<file path="config.mk">
export PLATFORM = ihp-sg13g2
export DESIGN_NAME = fir_mac_scheduler
export DESIGN_NICKNAME = d
export VERILOG_FILES = /design/src/rtl/fir_pkg.sv /design/src/rtl/fir_sample_ring.sv /design/src/rtl/fir_mac_scheduler.sv
export SDC_FILE = /design/constraint.sdc
export NUM_CORES = 1
export LEC_CHECK = 0
export CORE_MARGIN = 24
export CORE_UTILIZATION = 37
export DETAILED_ROUTE_END_ITERATION = 8
export DONT_BUFFER_PORTS = 1
export HOLD_SLACK_MARGIN = 0.08
export SLEW_MARGIN = 10
export SYNTH_ARGS = -nofsm -noshare
export SYNTH_HDL_FRONTEND = slang
export SYNTH_SLANG_ARGS = --single-unit
</file>
<file path="constraint.sdc">
create_clock -name clock -period 4.4 [get_ports clock]
set_clock_uncertainty 0.2 [all_clocks]
set_input_delay 0.66 -clock clock [delete_from_list [all_inputs] [get_ports clock]]
set_output_delay 0.66 -clock clock [all_outputs]
set_load 0.05 [all_outputs]
</file>
<file path="src/rtl/fir_pkg.sv">
// Shared state encoding and arithmetic helpers for fir_mac_scheduler.
// Result reduction saturates when FIR_SAT_EN is defined, otherwise wraps.
package fir_pkg;

    typedef enum logic [1:0] {
        CLEAR,
        IDLE,
        MAC,
        OUT
    } fir_state_t;

    function automatic int acc_width(input int width, input int ntaps);
        return 2 * width + $clog2(ntaps);
    endfunction

    function automatic logic [63:0] reduce_result(input logic [63:0] shifted,
                                                  input int unsigned width);
        logic [63:0] max_val;
        max_val = (64'd1 << width) - 64'd1;
`ifdef FIR_SAT_EN
        return (shifted > max_val) ? max_val : shifted;
`else
        return shifted & max_val;
`endif
    endfunction

endpackage

</file>
<file path="src/rtl/fir_sample_ring.sv">
// NTAPS-deep sample history: one write port, one clear-slot port and a
// combinational read at (base - offset) wrapped modulo NTAPS.
module fir_sample_ring #(
    parameter int WIDTH = 8,
    parameter int NTAPS = 16
) (
    input  logic                     clock,
    input  logic                     wr_en,
    input  logic [$clog2(NTAPS)-1:0] wr_addr,
    input  logic [WIDTH-1:0]         wr_data,
    input  logic                     clr_en,
    input  logic [$clog2(NTAPS)-1:0] clr_addr,
    input  logic [$clog2(NTAPS)-1:0] rd_base,
    input  logic [$clog2(NTAPS)-1:0] rd_offset,
    output logic [WIDTH-1:0]         rd_data
);

    localparam int AW = $clog2(NTAPS);
    localparam logic [AW:0] NT = (AW+1)'(NTAPS);

    logic [WIDTH-1:0] slots [NTAPS];
    logic [AW-1:0]    rd_idx;

    always_ff @(posedge clock) begin
        if (clr_en) begin
            slots[clr_addr] <= '0;
        end else if (wr_en) begin
            slots[wr_addr] <= wr_data;
        end
    end

    // Explicit wrap keeps non-power-of-two NTAPS correct.
    always_comb begin
        rd_idx = rd_base - rd_offset;
        if (rd_base < rd_offset) begin
            rd_idx = AW'({1'b0, rd_base} + NT - {1'b0, rd_offset});
        end
        rd_data = slots[rd_idx];
    end

endmodule

</file>
<file path="src/rtl/fir_mac_scheduler.sv">
// Time-multiplexed FIR: one shared MAC, one tap per cycle, runtime coefficient bank.
// Output reduction is selected by FIR_SAT_EN (saturate) or wraps when undefined.
module fir_mac_scheduler
    import fir_pkg::*;
#(
    parameter int WIDTH = 8,
    parameter int NTAPS = 16,
    parameter int FRAC  = 8
) (
    input  logic                     clock,
    input  logic                     reset,
    input  logic                     in_valid,
    output logic                     in_ready,
    input  logic [WIDTH-1:0]         in_data,
    output logic                     out_valid,
    input  logic                     out_ready,
    output logic [WIDTH-1:0]         out_data,
    input  logic                     coef_we,
    input  logic [$clog2(NTAPS)-1:0] coef_addr,
    input  logic [WIDTH-1:0]         coef_data,
    output logic                     coef_busy
);

    localparam int AW   = $clog2(NTAPS);
    localparam int ACCW = acc_width(WIDTH, NTAPS);
    localparam logic [AW-1:0] LAST = AW'(NTAPS - 1);
    localparam logic [AW:0]   NT   = (AW+1)'(NTAPS);

    fir_state_t state, next_state;

    logic [AW-1:0]      tap;
    logic [AW-1:0]      wr_ptr;
    logic [ACCW-1:0]    acc;
    logic [ACCW-1:0]    acc_next;
    logic [WIDTH-1:0]   coef [NTAPS];
    logic [WIDTH-1:0]   hist_data;
    logic [2*WIDTH-1:0] product;
    logic               last_tap;
    logic               accept;
    logic               coef_wr;

    assign accept  = in_valid & in_ready;
    assign coef_wr = coef_we & (state == IDLE) & ~reset & ({1'b0, coef_addr} < NT);

    fir_sample_ring #(
        .WIDTH (WIDTH),
        .NTAPS (NTAPS)
    ) u_ring (
        .clock     (clock),
        .wr_en     (accept & ~reset),
        .wr_addr   (wr_ptr),
        .wr_data   (in_data),
        .clr_en    ((state == CLEAR) & ~reset),
        .clr_addr  (tap),
        .rd_base   (wr_ptr),
        .rd_offset (tap),
        .rd_data   (hist_data)
    );

    always_comb begin
        next_state = state;
        last_tap   = (tap == LAST);
        product    = (2*WIDTH)'(coef[tap]) * (2*WIDTH)'(hist_data);
        acc_next   = acc + ACCW'(product);
        unique case (state)
            CLEAR: if (last_tap)  next_state = IDLE;
            IDLE:  if (accept)    next_state = MAC;
            MAC:   if (last_tap)  next_state = OUT;
            OUT:   if (out_ready) next_state = IDLE;
        endcase
    end

    always_ff @(posedge clock) begin
        if (reset) begin
            state <= CLEAR;
        end else begin
            state <= next_state;
        end
    end

    // Handshake flags are registered from next_state so they track state with no combinational input path.
    always_ff @(posedge clock) begin
        if (reset) begin
            tap       <= '0;
            wr_ptr    <= '0;
            acc       <= '0;
            out_data  <= '0;
            out_valid <= 1'b0;
            in_ready  <= 1'b0;
            coef_busy <= 1'b1;
        end else begin
            out_valid <= (next_state == OUT);
            in_ready  <= (next_state == IDLE);
            coef_busy <= (next_state != IDLE);
            unique case (state)
                CLEAR: tap <= last_tap ? '0 : tap + AW'(1);
                IDLE: begin
                    if (accept) begin
                        acc <= '0;
                        tap <= '0;
                    end
                end
                MAC: begin
                    acc <= acc_next;
                    if (last_tap) begin
                        tap      <= '0;
                        wr_ptr   <= (wr_ptr == LAST) ? '0 : wr_ptr + AW'(1);
                        out_data <= WIDTH'(reduce_result(64'(acc_next >> FRAC), WIDTH));
                    end else begin
                        tap <= tap + AW'(1);
                    end
                end
                OUT: ;
            endcase
        end
    end

    // Coefficient bank deliberately survives reset.
    always_ff @(posedge clock) begin
        if (coef_wr) begin
            coef[coef_addr] <= coef_data;
        end
    end

endmodule

</file>
==> results of run 1 <==
==> power by group through the flow <==
stage / Combinational, uW / Clock [uW] / Sequential, uW
3_3_place_gp: 371 / 0 / 3710
5_1_grt: 440 / 2620 / 3680
4_1_cts: 381 / 2520 / 3680
3_5_place_dp: 376 / 0 / 3710
6_report: 414 / 2510 / 3680
2_1_floorplan: 345 / 0 / 3700
==> worst max-delay path, cell delays in order, from the launching register on <==
cell and delay [ns]:
dfrbpq_2 0.20, buf_1 0.11, nand2b_2 0.07, a21oi_2 0.10, xor2_1 0.20, buf_8 0.14, buf_2 0.14, mux4_1 0.34
buf_1 0.12, buf_1 0.10, nand2_1 0.05, o21ai_1 0.09, nor3_2 0.14, xor2_1 0.18, xnor2_1 0.14, xnor2_1 0.18
xor2_1 0.28, a22oi_1 0.12, a221oi_1 0.22, a221oi_1 0.14, or4_1 0.23, nand4_1 0.06, buf_4 0.11, a21oi_2 0.06
o21ai_1 0.13, nand3_1 0.14, a21oi_2 0.09
==> metrics by stage <==
step           utilization, %  setup WS, ns  instance area, sq um  cells
5_1_grt                 42.43      -0.05151                 38380   2164
6_report                42.43        0.2113                 38380   2164
3_3_place_gp            38.94       0.01243                 35220   2036
4_1_cts                 41.62      0.008794                 37650   2099
2_1_floorplan               -        0.5167                 36150   2112
3_5_place_dp            38.94       -0.1252                 35220   2036
==> layout by cell type, fill, tap and decap left out, drive strengths merged <==
| master | instances |
|---|---|
| tiehi | 297 |
| mux2 | 297 |
| dfrbpq | 297 |
| buf | 273 |
| nand2 | 120 |
| nor2 | 100 |
| xnor2 | 96 |
| o21ai | 86 |
| a21oi | 76 |
| mux4 | 73 |
| a22oi | 58 |
| inv | 58 |
| and2 | 50 |
| nand3 | 46 |
| nand2b | 32 |
| nor2b | 29 |
| xor2 | 27 |
| a21o | 27 |
| nor3 | 27 |
| a221oi | 24 |
| nand4 | 17 |
| or3 | 13 |
| or2 | 9 |
| and4 | 9 |
| nor4 | 9 |
| nand3b | 7 |
| and3 | 4 |
| or4 | 3 |
==> flip-flops by register name (all words and copies together), names as in the netlist, named ones only <==
name and count:
acc 16, coef 128, coef_busy 1, in_ready 1, out_data 8, out_valid 1, state 2, tap 4
u_ring.slots 128, wr_ptr 4
==> layer usage <==
layer / vias to the layer above / track usage, % / wire length, um
Metal1: 7067 / - / -
Metal2: 6353 / 16.86 / 34410
Metal3: 399 / 11.58 / 30210
Metal4: 12 / 0.2094 / 2611
Metal5: - / 0 / 66
==> kinds of logic after synthesis <==
logic type / after synthesis / synth area share [%]
AND/OR/NAND/NOR: 475 / 12.18
multiplexers: 370 / 24.03
flip-flops: 297 / 42.80
buffers and inverters: 279 / 7.429
AO/OA/AOI/OAI: 271 / 8.287
XOR/XNOR: 123 / 5.251
other: 1 / 0.02135
==> worst paths after layout <==
kind | end | slack, ns | cells after the start
hold reg to reg | coef[3][4]$_DFFE_PP_ | 0.11 | 1
setup reg to reg | acc[14]$_SDFFE_PP0P_ | 0.21 | 26
hold / removal | coef[3][4]$_DFFE_PP_ | 0.11 | 1
setup / recovery | acc[14]$_SDFFE_PP0P_ | 0.21 | 26
==> timing repair <==
action | in CTS | in global routing
endpoints found under the hold margin | 0 | 0
setup endpoints to repair | 6 | 12
pin swaps | 6 | 57
setup buffers | 12 | 65
resized for setup | 2 | 50
gates cloned | 0 | 0
==> final cells by class <==
cell class                 count  area, sq um
fill                        5350        52070
multi-input combinational   1239        17010
sequential                   297        14560
clock buffer                  50         2268
tie                          297         2156
timing repair buffer         223         2074
inverter                      57        313.9
clock inverter                 1        5.443
==> reports/qor.yml, run 1 <==
status:
  outcome: "finished clean"
power_and_ir_drop:
  p_seq_share_pct: 55.8
  intPower_uw: 5551
  irDropWorstVdd_v: 0.002159
  power_density_mw_per_mm2: 172.0
  pwr-share-comb_pct: 6.3
  power.switching_uw: 1046
  sw_frac_of_total_pct: 15.84
  finalPower_uw: 6600
  p_leak_uw: 3.474
  power.share.clock_pct: 38.0
sta:
  tightest_slew_ns: 0.7801
  finalSetupTns_ns: 0
  fin_crit_sh_pct: 95.20
  fmax_ghz: 0.2387
  slew_violations: 0
  hold_viol_final: 0
  whs_ns: 0.1145
  drv_fanout: 0
  relSlewSlack_pct: 68.89
  finalSetupViolCount: 0
  final.min_clock_period_ns: 4.189
setup_path:
  critPathMaxFanout: 7
  crit_arrival_ns: 4.14
  crit_path_start: "tap[1]$_SDFFE_PP0P_"
  end_kind: "flip-flop"
  critical_path_class: "reg2reg"
  startpoint_type: "flip-flop"
  r2r_start: "tap[1]$_SDFFE_PP0P_"
  crit_required_ns: 4.35
yosys:
  synth_warnings: 1
  synth.area.top_cells: "dfrbpq_1, mux2_1, mux4_1"
  synth_seq_cells: 297
  avgSynthCellArea_sq_um: 18.72
  synth_cells: 1816
  ys_seq_area_share_pct: 42.80
  synth_cell_types: 40
  ys.flop_type: "dfrbpq_1"
  synth_top_cell_area_share_pct: 42.80
  yosys-top-cells-count: "dfrbpq_1, mux2_1, buf_1, nand2_1, nor2_1"
  netlist_area_sq_mm: 0.03400
  synth.largest_area_cell: "dfrbpq_1"
cells_and_area:
  area_growth_pct: 12.88
  layout-drive-gt1-share_pct: 7.024
  nets: 2187
  diodes: 0
routing:
  routedWlPerCell_um: 31.10
  first_iter_violations: 838
  ant_nets: 0
  drcViolationCount: 0
  dr.pass1.iters: 5
  vias: 13830
  routed_wl_um: 67300
  drt-vias-per-instance: 6.391
clocking:
  cts_tree: "done"
  htreeDepth: 3
  numCtsBuffers: 47
  ctsHoldBuffers: 0
  clock_latency_ns: 0.28
  path_clk_slew_ns: 0.03
  clockBufferDepth: 3
  cts_sinks: 297
  root_buffer: "buf_16"
global_route:
  grt_pass1_vias: 14000
  grt_pass1_wl_um: 101200
  grt-ovfl-total: 0
  grt.total_usage_pct: 7.031
  grt_antenna_before_repair: 1
  grt_max_degree: 39
die:
  num_rows: 79
  die_h_um: 351.1
  die_x_um: 351.1
  core-area_sq_mm: 0.09045
  io_pins: 36
  die_area_sq_mm: 0.1233
  nWellTaps: 0
  start_util_pct: 37.59
placed_design:
  portBuffers: 0
  dpl.hpwl_um: 49780
  place_congestion: 0.4826
run:
  cap_violations: 0
worst_hold_path:
  min-delay-path-class: "reg2reg"
  min_from: "coef[3][4]$_DFFE_PP_"
No activity file was read; power rests on OpenSTA's default activity.
==> run 2, diff against run 1 <==
ABC_AREA = 1   (was default)
clock period = 5.4 ns   (was 4.4 ns; I/O delays follow)
==> reports/qor.yml, run 2 <==
status:
  outcome: "finished clean"
sta:
  drv_fanout: 0
  hold_viol_final: 0
  tightest_slew_ns: 0.5006
  fmax_ghz: 0.2206
  finalSetupTns_ns: 0
  rsz0062_at_grt: "no"
  finalSetupViolCount: 0
  setup_ws_ns: 0.8662
  whs_ns: 0.08525
  relSlewSlack_pct: 80.03
  fin_crit_sh_pct: 83.96
  final.min_clock_period_ns: 4.534
  slew_violations: 0
power_and_ir_drop:
  p_seq_share_pct: 55.2
  sw_frac_of_total_pct: 17.68
  intPower_uw: 4467
  irDropWorstVdd_v: 0.01012
  power.switching_uw: 960.2
  p_leak_uw: 3.296
  power.share.clock_pct: 37.3
  pwr-share-comb_pct: 7.6
  power_density_mw_per_mm2: 151.6
setup_path:
  crit_required_ns: 5.35
  rr_worst_depth: 33
  crit_top_cell: "nand3_1"
  critical_path_class: "reg2reg"
  cp.buffers_inverters: 5
  critPathMaxFanout: 8
  cp_slowest_cell: "a22oi_1"
  cpPeakStageDelay_ns: 0.35
  startpoint_type: "flip-flop"
  crit_arrival_ns: 4.48
  r2r_end: "acc[14]$_SDFFE_PP0P_"
  end_kind: "flip-flop"
  critPathTopFamily: "simple AND/OR/NAND/NOR gates"
  worst-r2r-setup-slack_ns: 0.87
yosys:
  yosysMostFrequentCell: "nand2_1"
  yosys-top-cells-count: "nand2_1, o21ai_1, dfrbpq_1, nand3_1, inv_1"
  synth_warnings: 1
  synth_cell_types: 35
  synth.largest_area_cell: "dfrbpq_1"
  synth_cells: 2327
  synth_top_cell_area_share_pct: 44.55
  avgSynthCellArea_sq_um: 14.04
  netlist_area_sq_mm: 0.03266
  synth_seq_cells: 297
  ys_seq_area_share_pct: 44.55
  synth.area.top_cells: "dfrbpq_1, nand2_1, o21ai_1"
  ys.flop_type: "dfrbpq_1"
cells_and_area:
  area_growth_pct: 9.672
  layout_common_cells: "nand2_1, o21ai_1, dfrbpq_1, tiehi, nand3_1"
  stdcell_area_sq_mm: 0.03582
  nets: 2677
  diodes: 0
  layout.cells.non_filler: 2654
  layout-drive-gt1-share_pct: 5.501
  n_fill_cell: 5413
  layout_commonest_cell: "nand2_1"
  top_regs: "coef x128, u_ring.slots x128, acc x16"
die:
  die_area_sq_mm: 0.1191
  start_util_pct: 37.83
  nWellTaps: 0
  die_x_um: 345.1
  die_h_um: 345.1
  num_rows: 77
  io_pins: 36
  core-area_sq_mm: 0.08634
routing:
  drt-vias-per-instance: 5.722
  routedLengthmetal2_um: 31830
  first_iter_violations: 806
  metal3_length_um: 27780
  routed_wl_um: 61340
  ant_nets: 0
  dr.pass1.iters: 4
  drcViolationCount: 0
  routedWlPerCell_um: 23.11
  vias: 15190
  wl_metal4_um: 1693
global_route:
  grt_max_degree: 35
  grt_pass1_vias: 15020
  grt_antenna_before_repair: 1
  grt.total_usage_pct: 6.731
  grt-ovfl-total: 0
  grt_pass1_wl_um: 96390
placed_design:
  place_area_sq_mm: 0.03355
  dp_worst_setup_slack_ns: 0.9312
  dp.cells: 2603
  place_congestion: 0.4658
  dpl.hpwl_um: 48470
  portBuffers: 0
clocking:
  root_buffer: "buf_16"
  clockBufferDepth: 3
  cts_resized: 0
  numCtsBuffers: 47
  path_clk_slew_ns: 0.02
  clock_latency_ns: 0.28
  cts_setup_buffers: 0
  cts_tree: "done"
  cts_sinks: 297
  ctsHoldBuffers: 0
  htreeDepth: 3
worst_hold_path:
  min-delay-path-class: "reg2reg"
  hold_path_depth: 2
  min_to: "u_ring.slots[3][3]$_DFFE_PP_"
  min_from: "u_ring.slots[3][3]$_DFFE_PP_"
run:
  cap_violations: 0
## run 2: cell types whose count changed after synthesis, moves of 45 or more
| cell | change |
|---|---|
| o21ai_1 | +263 |
| nand3_1 | +149 |
| mux4_1 | -73 |
| xnor2_1 | -45 |
| a22oi_1 | -52 |
| nand2_1 | +522 |
| inv_1 | +95 |
| nand2_2 | +61 |
| a21oi_1 | +52 |
| mux2_1 | -297 |
## run 2: worst min-delay path: stages (launching register included)
cell      delay, ns
dfrbpq_1       0.17
nand2_1        0.04
o21ai_1        0.04
## run 2: stage by stage
stage	total power, uW	util, %
2_1_floorplan	3425	-
3_3_place_gp	3417	38.85
3_5_place_dp	3424	38.85
4_1_cts	5447	41.49
5_1_grt	5577	41.49
6_report	5431	41.49
## run 2: worst max-delay path by stage
stage          depth (start not counted)                   start                   end  slack, ns
2_1_floorplan                         30  wr_ptr[0]$_SDFFE_PP0P_  acc[14]$_SDFFE_PP0P_       2.03
3_3_place_gp                          35               flip-flop  acc[15]$_SDFFE_PP0P_       0.97
3_5_place_dp                          33               flip-flop  acc[15]$_SDFFE_PP0P_       0.93
4_1_cts                               35               flip-flop  acc[14]$_SDFFE_PP0P_       0.88
5_1_grt                               33               flip-flop  acc[14]$_SDFFE_PP0P_       0.42
6_report                              33               flip-flop  acc[14]$_SDFFE_PP0P_       0.87
## run 2: area by class of cell
class / instances / area (sq um) / share of cell area (%)
tie: 297 / 2156 / 6.018
sequential: 297 / 14550 / 40.62
multi-input combinational: 1672 / 14650 / 40.91
clock inverter: 1 / 5.443 / 0.01520
inverter: 161 / 909.0 / 2.538
clock buffer: 50 / 2268 / 6.332
timing repair buffer: 176 / 1277 / 3.566
## run 2: kinds of logic (layout without fill, tap and decap cells)
logic type | after synthesis | after routing | share of synthesized area [%]
and+or+nand+nor | 1089 | 1089 | 26.94
AOI/OAI and AO/OA | 494 | 494 | 13.98
buffers and inverters | 357 | 388 | 10.56
DFF | 297 | 297 | 44.55
xor gates and xnor gates | 89 | 89 | 3.955
other | 1 | 297 | 0.02222
## run 2: power groups by stage
| stage | logic, uW | registers (uW) | clock network (uW) |
|---|---|---|---|
| 3_3_place_gp | 398 | 3020 | 0 |
| 5_1_grt | 459 | 2990 | 2120 |
| 3_5_place_dp | 404 | 3020 | 0 |
| 2_1_floorplan | 409 | 3020 | 0 |
| 4_1_cts | 405 | 3000 | 2050 |
| 6_report | 410 | 3000 | 2020 |
## run 2: routing by layer
metal / share of wire, % / GRT usage (%)
Metal4: 2.8 / 0.08222
Metal5: 0.057 / 0
Metal3: 45 / 11.27
Metal2: 52 / 16.03
==> run 3, diff against run 2 <==
clock period = 4.5 ns   (was 5.4 ns; I/O delays follow)
==> reports/qor.yml, run 3 (same netlist as run 2, synthesis figures left out) <==
clocking:
  htreeDepth: 3
  cts_tree: "done"
  cts_sinks: 297
  numCtsBuffers: 47
  root_buffer: "buf_16"
  clock_latency_ns: 0.27
  clockBufferDepth: 3
  path_clk_slew_ns: 0.03
power_and_ir_drop:
  irDropWorstVdd_v: 0.009759
  finalPower_uw: 6554
  power_density_mw_per_mm2: 180.4
  p_leak_uw: 3.264
sta:
  fmax_ghz: 0.2429
  fin_crit_sh_pct: 91.50
  final.min_clock_period_ns: 4.118
  hold_viol_final: 0
  drv_fanout: 0
  slew_violations: 0
  tightest_slew_ns: 0.4308
  finalSetupTns_ns: 0
  whs_ns: 0.08553
  finalSetupViolCount: 0
  relSlewSlack_pct: 82.82
setup_path:
  cp_slowest_cell: "dfrbpq_1"
  critPathMaxFanout: 8
  startpoint_type: "flip-flop"
  crit_arrival_ns: 4.06
  critical_path_class: "reg2reg"
  crit_required_ns: 4.45
  end_kind: "flip-flop"
  worst-r2r-setup-slack_ns: 0.38
  cpPeakStageDelay_ns: 0.26
cells_and_area:
  top_regs: "coef x128, u_ring.slots x128, acc x16"
  layout-drive-gt1-share_pct: 6.746
  layout_common_cells: "nand2_1, o21ai_1, tiehi, dfrbpq_1, nand3_1"
  layout_commonest_cell: "nand2_1"
  n_fill_cell: 5447
  area_growth_pct: 11.23
  nets: 2721
  diodes: 0
routing:
  first_iter_violations: 885
  drcViolationCount: 0
  ant_nets: 0
  vias: 15230
  drt-vias-per-instance: 5.643
  routedWlPerCell_um: 22.89
  dr.pass1.iters: 5
  routed_wl_um: 61760
placed_design:
  portBuffers: 0
  place_congestion: 0.4604
  dpl.hpwl_um: 48240
global_route:
  grt_pass1_vias: 15290
  grt.total_usage_pct: 6.805
  grt-ovfl-total: 0
  grt_antenna_before_repair: 0
  grt_max_degree: 35
  grt_pass1_wl_um: 98060
die:
  io_pins: 36
  die_h_um: 345.1
  die_area_sq_mm: 0.1191
  start_util_pct: 37.83
  core-area_sq_mm: 0.08634
  num_rows: 77
  nWellTaps: 0
  die_x_um: 345.1
run:
  cap_violations: 0
worst_hold_path:
  min-delay-path-class: "reg2reg"
status:
  outcome: "finished clean"
-- run 3: layer usage --
metal	vias up	wire, um	global-route usage (%)
Metal1	8135	-	-
Metal2	6767	31900	16.16
Metal3	319	27670	11.33
Metal4	4	2160	0.2073
Metal5	-	31	0
-- run 3: layout make-up --
class	instances	area, sq um	area share [%]
Tie cell	297	2156	5.933
Clock inverter	1	5.443	0.01498
Inverter	161	910.8	2.507
Clock buffer	50	2268	6.243
Multi-Input combinational cell	1672	14670	40.37
Sequential cell	297	14560	40.06
Timing Repair Buffer	220	1769	4.869
-- run 3: final timing paths --
path,to,from,cells after the start
min reg2reg,coef[10][0]$_DFFE_PP_,coef[10][0]$_DFFE_PP_,2
max,acc[14]$_SDFFE_PP0P_,tap[1]$_SDFFE_PP0P_,37
min,coef[10][0]$_DFFE_PP_,coef[10][0]$_DFFE_PP_,2
max reg2reg,acc[14]$_SDFFE_PP0P_,tap[1]$_SDFFE_PP0P_,37
-- run 3: through the flow --
stage	setup WS (ns)	util, %	cell area (sq um)	std cells
after CTS	0.1569	41.65	35960	2668
after floorplan	1.127	-	34810	2623
final	0.3824	42.08	36330	2698
after global placement	0.2753	39.02	33690	2617
after global routing	-0.04741	42.08	36330	2698
after detailed placement	0.1770	39.02	33690	2617
-- run 3: power breakdown --
| group | internal [uW] | switching (uW) |
|---|---|---|
| clock network | 1620 | 809 |
| registers | 3590 | 7.93 |
| logic | 184 | 345 |
| total | 5390 | 1160 |
-- run 3: timing repair --
action	4_1_cts	5_1_grt
hold buffers	0	0
setup buffers	0	31
endpoints found under the setup margin	0	10
resized for setup	0	20
-- run 3: critical path, delay by kind of cell, from the launching register on --
family	cells	cell delay [ns]
AO/OA/AOI/OAI	2	0.23
XOR/XNOR	5	0.70
AND/OR/NAND/NOR	25	1.96
flip-flops	1	0.26
buffers and inverters	5	0.64
